**src/rtl/volts_buf_pkg.sv**
```systemverilog
// rtl/volts_buf_pkg.sv - shared FSM encoding and length clamp for volts_buffer
package volts_buf_pkg;

  typedef enum logic [1:0] {
    ST_IDLE    = 2'd0,
    ST_CAPTURE = 2'd1,
    ST_FETCH   = 2'd2,
    ST_PRESENT = 2'd3
  } state_e;

  // A requested length of zero, or one larger than the RAM, means "fill the RAM".
  function automatic int unsigned clamp_len(input int unsigned len, input int unsigned depth);
    return ((len == 0) || (len > depth)) ? depth : len;
  endfunction

endpackage

```
**src/rtl/volts_buffer_if.sv**
```systemverilog
// rtl/volts_buffer_if.sv - ADC capture / TX drain signal bundle for volts_buffer
// master: ADC side and TX side stimulus (start, len, samples, ready)
// slave : the buffer itself (drives dout, dout_valid, busy, done, count)
interface volts_buffer_if #(
  parameter int Width = 12,
  parameter int Depth = 32
);
  localparam int AddrW = $clog2(Depth);

  logic             start_i;
  logic [AddrW:0]   len_i;
  logic [Width-1:0] din_i;
  logic             din_valid_i;
  logic [Width-1:0] dout_o;
  logic             dout_valid_o;
  logic             dout_ready_i;
  logic             busy_o;
  logic             done_o;
  logic [AddrW:0]   count_o;

  modport master (
    output start_i, len_i, din_i, din_valid_i, dout_ready_i,
    input  dout_o, dout_valid_o, busy_o, done_o, count_o
  );

  modport slave (
    input  start_i, len_i, din_i, din_valid_i, dout_ready_i,
    output dout_o, dout_valid_o, busy_o, done_o, count_o
  );
endinterface

```
**src/rtl/ram_sp_sync.sv**
```systemverilog
// rtl/ram_sp_sync.sv - single-port RAM with registered read data
// clk_i   : clock
// we_i    : write wdata_i to addr_i
// re_i    : load rdata_o from addr_i (visible next cycle)
// addr_i  : shared read/write address
// wdata_i : write data
// rdata_o : read data, held between reads
module ram_sp_sync #(
  parameter int Width = 12,
  parameter int Depth = 32
) (
  input  logic                     clk_i,
  input  logic                     we_i,
  input  logic                     re_i,
  input  logic [$clog2(Depth)-1:0] addr_i,
  input  logic [Width-1:0]         wdata_i,
  output logic [Width-1:0]         rdata_o
);

  logic [Width-1:0] mem [Depth];
  logic [Width-1:0] rdata_q;

  // No reset on the array or the read register: the buffer contents are
  // only meaningful after they have been written.
  always_ff @(posedge clk_i) begin
    if (we_i) begin
      mem[addr_i] <= wdata_i;
    end
    if (re_i) begin
      rdata_q <= mem[addr_i];
    end
  end

  assign rdata_o = rdata_q;

endmodule

```
**src/rtl/volts_buffer.sv**
```systemverilog
// rtl/volts_buffer.sv - capture a burst of ADC samples, then drain it to TX
// clk_i  : system clock, rising edge
// rst_ni : synchronous active-low reset
// bus    : slave side of volts_buffer_if
//   start_i/len_i      start a capture burst of len_i samples (0 or >Depth -> Depth)
//   din_i/din_valid_i  ADC samples, written only while capturing
//   dout_o/dout_valid_o/dout_ready_i  drain handshake, one sample per 2 cycles max
//   busy_o  not idle; done_o  pulse after last sample accepted; count_o  samples captured
module volts_buffer
  import volts_buf_pkg::*;
#(
  parameter int Width = 12,
  parameter int Depth = 32
) (
  input logic         clk_i,
  input logic         rst_ni,
  volts_buffer_if.slave bus
);

  localparam int AddrW = $clog2(Depth);
  localparam int LenW  = AddrW + 1;

  state_e           state_q, state_d;
  logic [LenW-1:0]  len_q, len_d;
  logic [AddrW-1:0] wr_ptr_q, wr_ptr_d;
  logic [AddrW-1:0] rd_ptr_q, rd_ptr_d;
  logic [LenW-1:0]  count_q, count_d;
  logic             dout_valid_q, dout_valid_d;
  logic             done_q, done_d;

  logic             ram_we;
  logic             ram_re;
  logic [AddrW-1:0] ram_addr;
  logic [Width-1:0] ram_rdata;

  ram_sp_sync #(
    .Width(Width),
    .Depth(Depth)
  ) u_ram (
    .clk_i   (clk_i),
    .we_i    (ram_we),
    .re_i    (ram_re),
    .addr_i  (ram_addr),
    .wdata_i (bus.din_i),
    .rdata_o (ram_rdata)
  );

  always_ff @(posedge clk_i) begin
    if (!rst_ni) begin
      state_q      <= ST_IDLE;
      len_q        <= '0;
      wr_ptr_q     <= '0;
      rd_ptr_q     <= '0;
      count_q      <= '0;
      dout_valid_q <= 1'b0;
      done_q       <= 1'b0;
    end else begin
      state_q      <= state_d;
      len_q        <= len_d;
      wr_ptr_q     <= wr_ptr_d;
      rd_ptr_q     <= rd_ptr_d;
      count_q      <= count_d;
      dout_valid_q <= dout_valid_d;
      done_q       <= done_d;
    end
  end

  always_comb begin
    state_d      = state_q;
    len_d        = len_q;
    wr_ptr_d     = wr_ptr_q;
    rd_ptr_d     = rd_ptr_q;
    count_d      = count_q;
    dout_valid_d = dout_valid_q;
    done_d       = 1'b0;

    unique case (state_q)
      ST_IDLE: begin
        if (bus.start_i) begin
          len_d    = LenW'(clamp_len(32'(bus.len_i), Depth));
          wr_ptr_d = '0;
          count_d  = '0;
          state_d  = ST_CAPTURE;
        end
      end

      ST_CAPTURE: begin
        if (bus.din_valid_i) begin
          wr_ptr_d = wr_ptr_q + AddrW'(1);
          count_d  = count_q + LenW'(1);
          if (count_d == len_q) begin
            rd_ptr_d = '0;
            state_d  = ST_FETCH;
          end
        end
      end

      ST_FETCH: begin
        // RAM read issued this cycle; data lands as PRESENT begins.
        dout_valid_d = 1'b1;
        state_d      = ST_PRESENT;
      end

      ST_PRESENT: begin
        if (bus.dout_ready_i) begin
          dout_valid_d = 1'b0;
          if ({1'b0, rd_ptr_q} == len_q - LenW'(1)) begin
            done_d  = 1'b1;
            state_d = ST_IDLE;
          end else begin
            rd_ptr_d = rd_ptr_q + AddrW'(1);
            state_d  = ST_FETCH;
          end
        end
      end

      default: state_d = ST_IDLE;
    endcase
  end

  always_comb begin
    ram_we   = (state_q == ST_CAPTURE) && bus.din_valid_i;
    ram_re   = (state_q == ST_FETCH);
    ram_addr = ram_we ? wr_ptr_q : rd_ptr_q;
  end

  // The RAM read register only reloads in FETCH, so it holds the presented
  // sample steady under backpressure; gating keeps dout at zero otherwise.
  assign bus.dout_o       = dout_valid_q ? ram_rdata : '0;
  assign bus.dout_valid_o = dout_valid_q;
  assign bus.busy_o       = (state_q != ST_IDLE);
  assign bus.done_o       = done_q;
  assign bus.count_o      = count_q;

endmodule

```
**src/flat_wrapper.sv**
```systemverilog
// flat-port wrapper written by rule: the top's interface ports become plain ports
module volts_buffer_flat import volts_buf_pkg::*;
#(
  parameter int Width = 12,
  parameter int Depth = 32
)
  (clk_i, rst_ni, bus_start_i, bus_len_i, bus_din_i, bus_din_valid_i, bus_dout_ready_i, bus_dout_o, bus_dout_valid_o, bus_busy_o, bus_done_o, bus_count_o);
  volts_buffer_if #(.Width(Width), .Depth(Depth)) bus_i ();
  input logic clk_i;
  input logic rst_ni;
  input wire logic [$bits(bus_i.start_i)-1:0] bus_start_i;
  input wire logic [$bits(bus_i.len_i)-1:0] bus_len_i;
  input wire logic [$bits(bus_i.din_i)-1:0] bus_din_i;
  input wire logic [$bits(bus_i.din_valid_i)-1:0] bus_din_valid_i;
  input wire logic [$bits(bus_i.dout_ready_i)-1:0] bus_dout_ready_i;
  output wire logic [$bits(bus_i.dout_o)-1:0] bus_dout_o;
  output wire logic [$bits(bus_i.dout_valid_o)-1:0] bus_dout_valid_o;
  output wire logic [$bits(bus_i.busy_o)-1:0] bus_busy_o;
  output wire logic [$bits(bus_i.done_o)-1:0] bus_done_o;
  output wire logic [$bits(bus_i.count_o)-1:0] bus_count_o;
  assign bus_i.start_i = bus_start_i;
  assign bus_i.len_i = bus_len_i;
  assign bus_i.din_i = bus_din_i;
  assign bus_i.din_valid_i = bus_din_valid_i;
  assign bus_i.dout_ready_i = bus_dout_ready_i;
  assign bus_dout_o = bus_i.dout_o;
  assign bus_dout_valid_o = bus_i.dout_valid_o;
  assign bus_busy_o = bus_i.busy_o;
  assign bus_done_o = bus_i.done_o;
  assign bus_count_o = bus_i.count_o;
  volts_buffer #(.Width(Width), .Depth(Depth)) u_core (.clk_i(clk_i), .rst_ni(rst_ni), .bus(bus_i));
endmodule
```
**config.mk**
```make
export PLATFORM = asap7
export DESIGN_NAME = volts_buffer_flat
export DESIGN_NICKNAME = d
export VERILOG_FILES = /design/src/rtl/volts_buf_pkg.sv /design/src/rtl/volts_buffer_if.sv /design/src/rtl/ram_sp_sync.sv /design/src/rtl/volts_buffer.sv /design/src/flat_wrapper.sv
export SDC_FILE = /design/constraint.sdc
export NUM_CORES = 1
export LEC_CHECK = 0
export ABC_AREA = 1
export BUFFER_PORTS_ARGS = -buffer_cell BUFx4_ASAP7_75t_R
export CAP_MARGIN = 0
export CORE_MARGIN = 1.2
export CORE_UTILIZATION = 40
export CORNER = TC
export DETAILED_ROUTE_END_ITERATION = 8
export PLACE_DENSITY_LB_ADDON = 0.3
export SLEW_MARGIN = 20
export SYNTH_ARGS = -nofsm -noshare
export SYNTH_HDL_FRONTEND = slang
export SYNTH_HIERARCHICAL = 1
export SYNTH_MINIMUM_KEEP_SIZE = 0
export SYNTH_SLANG_ARGS = --single-unit
```
**constraint.sdc**
```tcl
# times in ps, capacitances in fF
create_clock -name clk_i -period 1100 [get_ports clk_i]
set_clock_uncertainty 20 [all_clocks]
set_input_delay 220 -clock clk_i [delete_from_list [all_inputs] [get_ports clk_i]]
set_output_delay 220 -clock clk_i [all_outputs]
set_load 5 [all_outputs]
```
Yosys cells after proc, flatten, opt, wreduce, memory -nomap -nowiden
Memory sizes are Yosys's and may differ from the RTL's. A register that Yosys moved wholly into a read port is not among the register bits.
Index checks and enable logic that the tools add are counted.

operators by class
  $add $sub $neg = 4
  $lt $le $gt $ge = 1
  eq/ne operators = 10
  mux-type cells = 25
  reduce and logical (&&, ||, !) cells = 14

operators by type and width
  operator                                              count
  2-to-1 mux 5 bit                                      7
  case mux 5 bit (2 select lines)                       2
  2-to-1 mux 6 bit                                      3
  2-to-1 mux 12 bit                                     1
  case mux 6 bit (2 select lines)                       1
  adder 5 x 1 -> 5 bit (second input constant)          2
  2-to-1 mux 2 bit                                      5
  != test 2 bit (second input constant)                 4
  case mux 2 bit (4 select lines)                       1
  nonzero test 2 bit                                    4
  adder 6 x 1 -> 6 bit (second input constant)          1
  equality test 5 x 6 -> 1 bit                          1
  equality test 6 bit                                   1
  > comparator 6 bit (second input constant)            1
  logical NOT 6 bit                                     1
  AND reduction 3 bit                                   2
  subtractor 6 x 1 -> 6 bit (second input constant)     1
  AND reduction 5 bit                                   1
  equality test 2 bit (second input constant)           2
  2-to-1 mux 1 bit                                      4
  AND reduction 2 bit                                   2
  AND reduction 4 bit                                   1
  equality test 2 x 1 -> 1 bit (second input constant)  1
  logical NOT 2 bit                                     1
  other kinds (4)                                       4

storage, ports and cells
  register bits = 26
  memory bits (writable) = 384
  input bits = 23
  output and inout bits = 21
  word-level logic and storage cells = 62
  memories = 1

memories
  name              depth  width  read ports  clocked after memory_dff  wr ports  line               source
  u_core.u_ram.mem  32     12     1           1                         1         ram_sp_sync.sv:20  logic [Width-1:0] mem [Depth];

Longest topological paths before layout
Gate-level depths: netlist (run 1).

  depth in word-level cells = 5
  mapped depth = 16
  gate-level depth less buffers = 12

Cells and area by module
The synthesis (run 1) kept the hierarchy.

by module, submodules not included
  module        times used  cells each  area each (um^2)  seq. area each (um^2)
  ram_sp_sync   1           2403        288.728           115.474
  volts_buffer  1           276         31.989            7.582

Worst setup path after synthesis (run 1)
No wires, ideal clock.

  path kind = input -> register
  start = input bus_din_valid_i
  end = memory u_core.u_ram.mem[1][10]
  setup time = 17.1 ps
  data arrival time = 516.8 ps
  data required time = 1062.9 ps
  slack = 546.1 ps
  stages on the path = 13
  path buffers = 4
  cell sequence = NAND2x1 -> BUFx2 -> NOR2x1 -> AO21x1 -> INVx2 -> AND3x1 -> BUFx6f -> INVx6 -> OR3x1 -> BUFx6f -> BUFx6f -> NOR2x1 -> AO21x2

on the way
  elaborated cells on any way between the ends = 4
  those cells by class = mux (3); reduce/logical (1)

RTL lines
  what                    line                 source
  start: declaration      flat_wrapper.sv:14   input wire logic [$bits(bus_i.din_valid_i)-1:0] bus_din_valid_i;
  logical AND 1 bit       volts_buffer.sv:122  ram_we = (state_q == ST_CAPTURE) && bus.din_valid_i;
  2-to-1 mux 5 bit        volts_buffer.sv:124  ram_addr = ram_we ? wr_ptr_q : rd_ptr_q;
  via u_core.ram_addr[4]  volts_buffer.sv:33   logic [AddrW-1:0] ram_addr;
  end: declaration        ram_sp_sync.sv:20

The timed path passes the listed nets, and every way through them passes these cells.

Worst setup path after layout (run 1)
  start = input bus_din_valid_i
  end = memory u_core.u_ram.mem[18][2]

The elaborated chain is that of the path after synthesis.

==> results by group, run 1 <==
Clocking
  – Setup bufs post-CTS: 0
  – Post-CTS sizing: 0
  – Clk sinks: 422
  – CTS buffer count: 23
  – Clock buffer depth: 3
  – Worst skew pair latency: 97 ps
  – Reg clk slew, reported paths: 18 ps
  – CTS Hold Bufs: 0
  – CTS Root Cell: BUFx8
  – CTS tree: done
  – CTS H-tree depth: 1

Global route
  – GRT Total Usage: 8.77%
  – Grt M2 use: 22.7%
  – First-pass GRT wire length: 10400 um
  – Largest net degree at the start of global routing: 52
  – M4 Resource Use GR: under 10%
  – Grt total ovfl: 0
  – Number of global-route vias before repair: 18416
  – Most Crowded Layer GR: M2
  – GR M3 Demand/Resource: 17.5%

Setup path
  – CP Class: in -> reg
  – Critical Path AT: 812 ps
  – CP startpoint: bus_din_valid_i
  – Endpoint class of the critical path: flop
  – Worst Reg-to-Reg Cells: 11
  – Worst Path Required: about 1200 ps
  – FF-to-FF Start: u_core/state_q[1]
  – R2R setup slack: 376 ps
  – Setup crit start kind: primary input
  – R2R Path End: u_core/u_ram/mem[2][8]
  – Crit path max fanout: 31

Route
  – Drt first pass iters: 5
  – Number of vias per cell: 7.17
  – DRT Wirelength: ~6900 um
  – Routed wire length per instance: 2.45 um
  – Routed vias: ~20000
  – DR DRC count: 0
  – DR iter-0 viols: ~380
  – DRT antenna net count: 0

Logic synthesis
  – Register area share after synthesis: 38.4%
  – Post-Syn Area: 321 um^2
  – Cells after synthesis: ~2700
  – Syn_nets: about 2700
  – Netlist cell types: 41
  – Avg Cell Area, Syn: 0.120 um^2
  – Register bit total from synthesis: 422
  – Yosys warns: 34

Timing
  – TNS Setup: 0 ps
  – Setup violations, final: 0
  – Worst Tran Pin Value: 269 ps
  – Slew HR: 16.0%
  – Minimum clock period: 747 ps
  – Fmax: 1.34 GHz
  – RSZ-0062 raised after global routing: false
  – WHS: ~46 ps
  – Fin. Hold Viols: 0
  – Period utilisation layout: around two thirds
  – Fin. max-slew vios: 0

Finish
  – Area growth syn-to-layout: 1.51%
  – Fill cell count: 3892
  – Antenna cell count: 0
  – Fin nets: 2580
  – Final Cell Area: 326 um^2
  – Share of cells above drive strength 1: 9.30%

Place
  – Dpl cell area: between 300 and 400 um^2
  – Input/output buffers: 43
  – Routability cong.: 0.564
  – Placed wire-length estimate: 4530 um

Min path
  – HP Class: reg -> reg
  – Hold_sp: u_core/u_ram/mem[5][11]
  – WHS Endpoint: u_core/u_ram/mem[5][11]
  – Cell count of the worst hold path: 2

Floorplanning
  – Row count: 104
  – Starting Density: about two fifths
  – Die ar.: 943 um^2
  – I/O pin total: 44
  – Die Span Y: 30.7 um
  – Core ar.: 793 um^2
  – Die span in x: 30.7 um

Power and ir drop
  – Leakage Power: 313 nW
  – Peak supply drop: 1.28 mV
  – Power per cell area: 2810 nW/um^2

Run
  – Max Cap Violations: 0

Outcome
  – Status: complete, no violations
## how the worst max path moves through the flow
stage | end | slack, ps | cells after the start
after floorplan | u_core/u_ram/mem[1][10] | 546 | 13
after CTS | u_core/u_ram/mem[7][10] | 365 | 8
after detailed placement | u_core/u_ram/mem[31][8] | 265 | 8
after global routing | u_core/u_ram/mem[18][0] | 337 | 9
final | u_core/u_ram/mem[18][2] | 353 | 9
after global placement | u_core/u_ram/mem[31][8] | 269 | 8
## synth_stat cells (all sizes together)
cell type / number / share of area [%]
NOR2: 459 / 13
AND2: 25 / 0.68
AO32: 7 / 0.25
AND3: 21 / 0.57
AND4: 1 / 0.032
OR2: 39 / 1.1
OR4: 2 / 0.064
OR3: 16 / 0.44
OAI21: 78 / 2.8
BUF: 203 / 5.9
NAND3: 15 / 0.83
AOI211: 12 / 0.65
AO22: 2 / 0.082
AOI21: 173 / 6.3
NOR3: 14 / 0.74
DFFHQN: 422 / 38
NAND2: 281 / 7.7
INV: 425 / 5.9
OA21: 8 / 0.25
AOI22: 70 / 3.2
OA211: 2 / 0.073
XOR2: 5 / 0.25
AO21: 395 / 11
OA22: 1 / 0.045
XNOR2: 3 / 0.15
## flip-flops by register name, indices dropped and copies added (netlist names)
| signal | count |
|---|---|
| u_core/bus.count_o | 6 |
| u_core/u_ram/rdata_o | 12 |
| u_core/wr_ptr_q | 5 |
| u_core/state_q | 2 |
| u_core/rd_ptr_q | 5 |
| u_core/u_ram/mem | 384 |
| u_core/bus.dout_valid_o | 1 |
| u_core/len_q | 6 |
| u_core/bus.done_o | 1 |
## power by group
group | switching (mW) | total [mW] | internal [mW]
clock | 0.160 | 0.326 | 0.166
combinational | 0.0651 | 0.103 | 0.0374
sequential | 0.00774 | 0.487 | 0.479
## layout by cell type, fill, tap and decap left out, types with 13 or more instances in the layout
cell      count
AND2x2       25
AOI22x1      70
AND3x1       21
BUFx16f      22
OAI21x1      78
AO21x2       27
OR2x2        39
AOI21x1     173
BUFx4        43
AO21x1      368
NAND2x1     277
INVx1       408
NAND3x1      13
OR3x1        16
DFFHQNx1    422
NOR3x1       13
NOR2x1      448
## cell families (layout without fill, tap and decap cells)
logic type             Yosys count  count (layout)  share of synthesized area, %
flip-flops                     422             422                          38.4
XOR/XNOR                         8               8                         0.405
AND/OR/NAND/NOR                873             873                          24.9
buffers and inverters          628             520                          11.8
AO/OA/AOI/OAI                  748             748                          24.6
## per-stage QoR
stage	instances	utilization (%)	setup slack, ps	power, mW
after floorplan	2679	-	546	0.588
after global placement	2789	39.7	269	0.604
after detailed placement	2791	39.8	265	0.605
after CTS	2830	41.0	365	0.919
after global routing	2832	41.1	337	0.936
final	2832	41.1	353	0.916
## routing by layer
| layer | up-vias | wire length (um) |
|---|---|---|
| M1 | 8093 | - |
| M2 | 11287 | 3070 |
| M3 | 881 | 3290 |
| M4 | 58 | 511 |
| M5 | 0 | 82 |
| M6 | 0 | 0 |
| M7 | - | 0 |
## final cells by class
cell class	count	area, um^2	share of cell area, %
Tap cell	261	7.61	2.34
Clock buffer	32	8.57	2.63
Timing Repair Buffer	56	6.87	2.11
Inverter	425	19.0	5.83
Multi-Input combinational cell	1629	160	49.1
Clock inverter	7	0.583	0.179
Sequential cell	422	123	37.8
## critical path, stage by stage
cell and delay (ps):
BUFx4 23, NAND2x1 57, AO21x2 105, INVx4 73, NOR2x2 56, BUFx6f 50
AND3x1 121, NOR2x1 30, AO21x1 27
Note: power is estimated with default switching activity, not from simulation.
==> inputs of run 2 (changes only) <==
Clock period 1100 ps to 655 ps, I/O delays scaled along.
==> run 2 against run 1 <==
Effect of this change:
- clock power rose by 84%
- combinational power up 66%
- via count is 1.5% higher
- sequential share of layout area is 0.53 points lower
- critical path depth rose by 3
- register-to-register slack got worse by 270 ps
- final cell count is 1.6% higher
- sequential power is 68% higher
- global-route usage is essentially flat
- sequential cell count stayed put
- wire length increased by 0.47%
- largest power group unchanged
==> results by group, run 2 (synthesis gave the netlist of run 1 again) <==
Outcome
  – Status: complete, no violations

Route
  – DR DRC count: 0
  – Routed vias: 20622
  – Routed wire length per instance: between 2 and 2.5 um
  – Drt first pass iters: 4
  – DRT antenna net count: 0
  – DRT Wirelength: between 6000 and 7000 um
  – DR iter-0 viols: around 280
  – Number of vias per cell: 7.17

Finish
  – Largest Register: u_core/u_ram/mem
  – Fin nets: 2621
  – Most common cell after layout, fill and taps aside: NOR2x1
  – Fill cell count: 3908
  – Most frequent cells in the layout: NOR2x1, DFFHQNx1, INVx1
  – Area growth syn-to-layout: 2.95%
  – Max reg flops: between 300 and 400
  – Share of cells above drive strength 1: 10.9%
  – Non-Filler Instances: 2877
  – Fin util: 41.6%
  – Antenna cell count: 0

Setup path
  – Slowest CP cell: DFFHQNx1
  – Critical path buffers and inverters: 3
  – Worst path depth: 12
  – R2R setup slack: 108 ps
  – Critical Path AT: 606 ps
  – Endpoint class of the critical path: flop
  – CP max stage delay: 78 ps
  – Worst Path Required: 713 ps
  – Cell family with the largest share of critical-path delay: simple AND/OR/NAND/NOR gates
  – R2R Path End: u_core/u_ram/rdata_o[2]
  – Critical Path, Cell by Cell: INVx2 -> NOR2x1 -> NAND2x1 -> NOR2x1 -> AO21x2 -> BUFx6f -> BUFx24 -> AOI21x1 -> OAI21x1 -> NAND2x1 -> NOR3x1 -> AOI21x1
  – Worst setup endpoint: u_core/u_ram/rdata_o[2]
  – Setup crit start kind: flop
  – Worst Reg-to-Reg Cells: 12
  – CP Class: reg -> reg
  – Crit path max fanout: 35
  – CP startpoint: u_core/state_q[1]
  – FF-to-FF Start: u_core/state_q[1]

Clocking
  – Worst skew pair latency: 98 ps
  – CTS H-tree depth: 1
  – Clk sinks: 422
  – CTS Hold Bufs: 0
  – Clock buffer depth: 3
  – CTS tree: done
  – CTS buffer count: 24
  – Post-CTS sizing: 0
  – Setup bufs post-CTS: 0
  – CTS Root Cell: BUFx8
  – Reg clk slew, reported paths: 17 ps

Global route
  – Largest net degree at the start of global routing: 84
  – GRT Total Usage: 8.79%
  – First-pass GRT wire length: 10400 um
  – Number of global-route vias before repair: about 18000
  – Grt total ovfl: 0

Timing
  – Fin. Hold Viols: 0
  – Minimum clock period: ~550 ps
  – Period utilisation layout: 83.5%
  – RSZ-0062 raised after global routing: false
  – Slew HR: a little under a quarter
  – TNS Setup: 0 ps
  – Fmax: 1.83 GHz
  – Fin. max-slew vios: 0
  – Worst Tran Pin Value: 243 ps
  – Setup violations, final: 0

Floorplanning
  – Starting Density: about two fifths
  – Die span in x: 30.7 um
  – I/O pin total: 44
  – Core ar.: 793 um^2
  – Row count: 104
  – Die ar.: around 940 um^2
  – Die Span Y: 30.7 um

Power and ir drop
  – Clock share of power: 37.8%
  – Leakage Power: 322 nW
  – Comb power frac: 10.8%
  – Peak supply drop: 2.23 mV
  – Power per cell area: 4810 nW/um^2
  – Internal: 1.19 mW
  – Sw frac: between 20% and 30%
  – Sw Pwr: 397 uW
  – Total power: 1.59 mW
  – Reg power frac: roughly half

Place
  – Routability cong.: 0.578
  – Cells after DPL: 2832
  – Placed wire-length estimate: 4660 um
  – Input/output buffers: 43

Min path
  – HP Class: in -> reg

Run
  – Max Cap Violations: 0
-- run 2: cell count changes in the layout (fill, tap and decap cells not counted) --
cell and delta:
INVx5 +1, BUFx3 +35, INVx8 -1, BUFx6f +7
BUFx10 +4, INVx3 -3, BUFx2 -1, BUFx4f +3
INVx6 +1, BUFx24 -1
-- run 2: final cells by class --
class	count	area, um^2	share of cell area, %
multi-input cells	1629	160	48.4
flip-flops and latches	422	123	37.3
inverters	425	19.0	5.75
clock buffers	39	10.1	3.06
repair buffers	96	10.1	3.05
well taps	261	7.61	2.31
clock inverters	5	0.437	0.132
-- run 2: per-stage QoR --
stage	area, um^2	hold WS, ps	setup WS, ps
after floorplan	321	41.4	190
after global placement	319	45.9	95.7
after detailed placement	319	46.0	91.8
after CTS	330	36.7	123
after global routing	330	36.5	96.0
final	330	42.5	108
-- run 2: power by group through the flow --
stage / Clock, mW / Sequential, mW / Combinational [mW]
2_1_floorplan: 0 / 0.840 / 0.147
3_3_place_gp: 0 / 0.844 / 0.171
3_5_place_dp: 0 / 0.844 / 0.172
4_1_cts: 0.605 / 0.818 / 0.172
5_1_grt: 0.625 / 0.817 / 0.180
6_report: 0.600 / 0.817 / 0.171
-- run 2: worst min-delay path by stage --
stage	from	to	slack (ps)	cells past startpoint
after global placement	u_core/u_ram/mem[1][0]	u_core/u_ram/mem[1][0]	46	2
final	bus_dout_ready_i	u_core/bus.done_o	43	2
after floorplan	u_core/u_ram/rdata_o[0]	u_core/u_ram/rdata_o[0]	41	3
after detailed placement	u_core/u_ram/mem[1][2]	u_core/u_ram/mem[1][2]	46	2
after CTS	bus_dout_ready_i	u_core/bus.done_o	37	2
after global routing	bus_dout_ready_i	u_core/bus.done_o	37	2
-- run 2: metal layers --
layer,up-vias,track usage (%),wire (um),part of all wire (%)
M1,8180,-,-,-
M2,11506,22.2,3080,44
M3,862,17.5,3260,47
M4,74,1.96,537,7.7
M5,0,0.976,104,1.5
M6,0,0,0,0
M7,-,0,0,0
-- run 2: worst reg2reg max path, delay by kind of cell (launching register included) --
family,cells,stage delay (ps)
DFF,1,78
AOI/OAI and AO/OA,4,144
and+or+nand+nor,5,153
buffers and inverters,3,135
==> inputs of run 3 (changes only) <==
Clock period 655 ps to 480 ps, I/O delays scaled along.
==> run 3 against run 2 <==
Effect of this change:
- maximum frequency up 21%
- total power grew 42%
- design area rose by 2.1%
- register-to-register slack got worse by 79 ps
- final cell count grew 1.5%
- largest power group unchanged
- combinational power is 38% higher
- worst hold slack got worse by 34 ps
==> results by group, run 3 (synthesis gave the netlist of run 1 again) <==
Setup path
  – Setup crit start kind: flop
  – Critical Path, Cell by Cell: NOR2x1 -> NAND2x1 -> BUFx6f -> NOR2x1 -> AO21x2 -> BUFx3 -> AND2x2 -> NAND2x2 -> OR4x1 -> BUFx3 -> NOR2x1 -> AO21x2
  – CP Class: reg -> reg
  – Crit path max fanout: 24
  – CP startpoint: u_core/state_q[0]
  – Worst Path Required: 547 ps
  – FF-to-FF Start: u_core/state_q[0]
  – Top cell by count, worst path: NOR2x1
  – Critical path buffers and inverters: 3
  – Endpoint class of the critical path: flop
  – CP max stage delay: 72 ps
  – Critical Path AT: 517 ps
  – Slowest CP cell: DFFHQNx1
  – Cell family with the largest share of critical-path delay: simple AND/OR/NAND/NOR gates

Clocking
  – CTS H-tree depth: 1
  – Clock buffer depth: 3
  – CTS Root Cell: BUFx8
  – Clk sinks: 422
  – Reg clk slew, reported paths: between 15 and 20 ps
  – CTS buffer count: 25
  – CTS tree: done
  – Post-CTS sizing: 0
  – Worst skew pair latency: 99 ps

Timing
  – Slew HR: 35.5%
  – Worst Tran Pin Value: 206 ps
  – TNS Setup: 0 ps
  – Minimum clock period: between 400 and 500 ps
  – Fin. max-slew vios: 0
  – WHS: 8.32 ps
  – Period utilisation layout: between 90% and 100%
  – Fmax: ~2.2 GHz
  – Setup violations, final: 0
  – RSZ-0062 raised after global routing: false
  – Fin. Hold Viols: 0

Finish
  – Most frequent cells in the layout: NOR2x1, DFFHQNx1, INVx1
  – Most common cell after layout, fill and taps aside: NOR2x1
  – Largest Register: u_core/u_ram/mem
  – Max reg flops: 384
  – Antenna cell count: 0
  – Area growth syn-to-layout: 5.14%
  – Fin nets: between 2000 and 3000
  – Share of cells above drive strength 1: 12.3%

Min path
  – Hold_sp: bus_len_i[0]
  – HP Class: in -> reg

Route
  – Routed wire length per instance: 2.40 um
  – DRT Wirelength: approximately 7000 um
  – DR WL M3: roughly 3400 um
  – DRT antenna net count: 0
  – M2 WL: 3070 um
  – DR DRC count: 0
  – DR iter-0 viols: 336
  – Number of vias per cell: 7.03
  – Routed vias: 20519
  – Drt first pass iters: 4
  – DR WL M4: 404 um

Place
  – Placed wire-length estimate: 4800 um
  – Input/output buffers: 43
  – Routability cong.: about 0.57

Global route
  – GRT Total Usage: 8.86%
  – Grt total ovfl: 0
  – First-pass GRT wire length: 10500 um
  – Number of global-route vias before repair: 18948
  – Largest net degree at the start of global routing: 57

Floorplanning
  – Die Span Y: approximately 30 um
  – Die span in x: roughly 30 um
  – Starting Density: 40.4%
  – Row count: ~100
  – Die ar.: 943 um^2
  – Core ar.: between 700 and 800 um^2
  – I/O pin total: 44

Power and ir drop
  – Leakage Power: 339 nW
  – Power per cell area: 6690 nW/um^2
  – Peak supply drop: about 3.2 mV

Outcome
  – Status: complete, no violations

Run
  – Max Cap Violations: 0
## run 3: metal layers
layer / vias up / global-route usage, % / part of all wire [%]
M2: 11368 / 22.2 / 44
M3: 811 / 18.4 / 49
M6: 0 / 0 / 0
M4: 75 / 1.12 / 5.8
M5: 0 / 1.03 / 1.6
M1: 8265 / - / -
M7: - / 0 / 0
## run 3: path summary, 6_finish.rpt
| path | end | slack [ps] | cells past startpoint |
|---|---|---|---|
| worst max register to register | u_core/u_ram/mem[31][9] | 29 | 12 |
| worst min-delay path | u_core/len_q[0] | 8 | 2 |
| worst min register to register | u_core/u_ram/rdata_o[2] | 44 | 3 |
| worst max-delay path | u_core/u_ram/mem[31][9] | 29 | 12 |
## run 3: worst reg2reg max path: cells and delay by family, from the launching register on
family	cells	stage delay (ps)
flip-flops	1	72
buffers and inverters	3	103
AO/OA/AOI/OAI	2	69
AND/OR/NAND/NOR	7	174
## run 3: timing repair
action / 4_1_cts / 5_1_grt
hold buffers: 1 / 0
setup endpoints to repair: 0 / 0
hold endpoints to repair: 1 / 0
setup buffers: 0 / 0
## run 3: cell type report
| type | instances | area (um^2) |
|---|---|---|
| Sequential cell | 422 | 123 |
| Multi-Input combinational cell | 1629 | 160 |
| Timing Repair Buffer | 137 | 15.6 |
| Tap cell | 261 | 7.61 |
| Clock buffer | 35 | 11.0 |
| Fill cell | 3962 | 456 |
| Inverter | 425 | 19.0 |
| Clock inverter | 11 | 1.05 |
## run 3: per-stage QoR
| stage | cells | power [mW] | worst slack, ps | util, % | cell area, um^2 |
|---|---|---|---|---|---|
| floorplan | 2679 | 1.35 | 41.6 | - | 321 |
| global placement | 2873 | 1.39 | 22.6 | 41.0 | 325 |
| detailed placement | 2873 | 1.39 | 23.4 | 41.0 | 325 |
| CTS | 2920 | 2.26 | 34.8 | 42.5 | 337 |
| global route | 2920 | 2.30 | 16.9 | 42.5 | 337 |
| finish | 2920 | 2.25 | 29.2 | 42.5 | 337 |
## run 3: where the power goes
part / internal (mW) / total (mW) / switching [mW]
Clock: 0.507 / 0.905 / 0.398
Combinational: 0.0883 / 0.236 / 0.148
Sequential: 1.10 / 1.11 / 0.0163
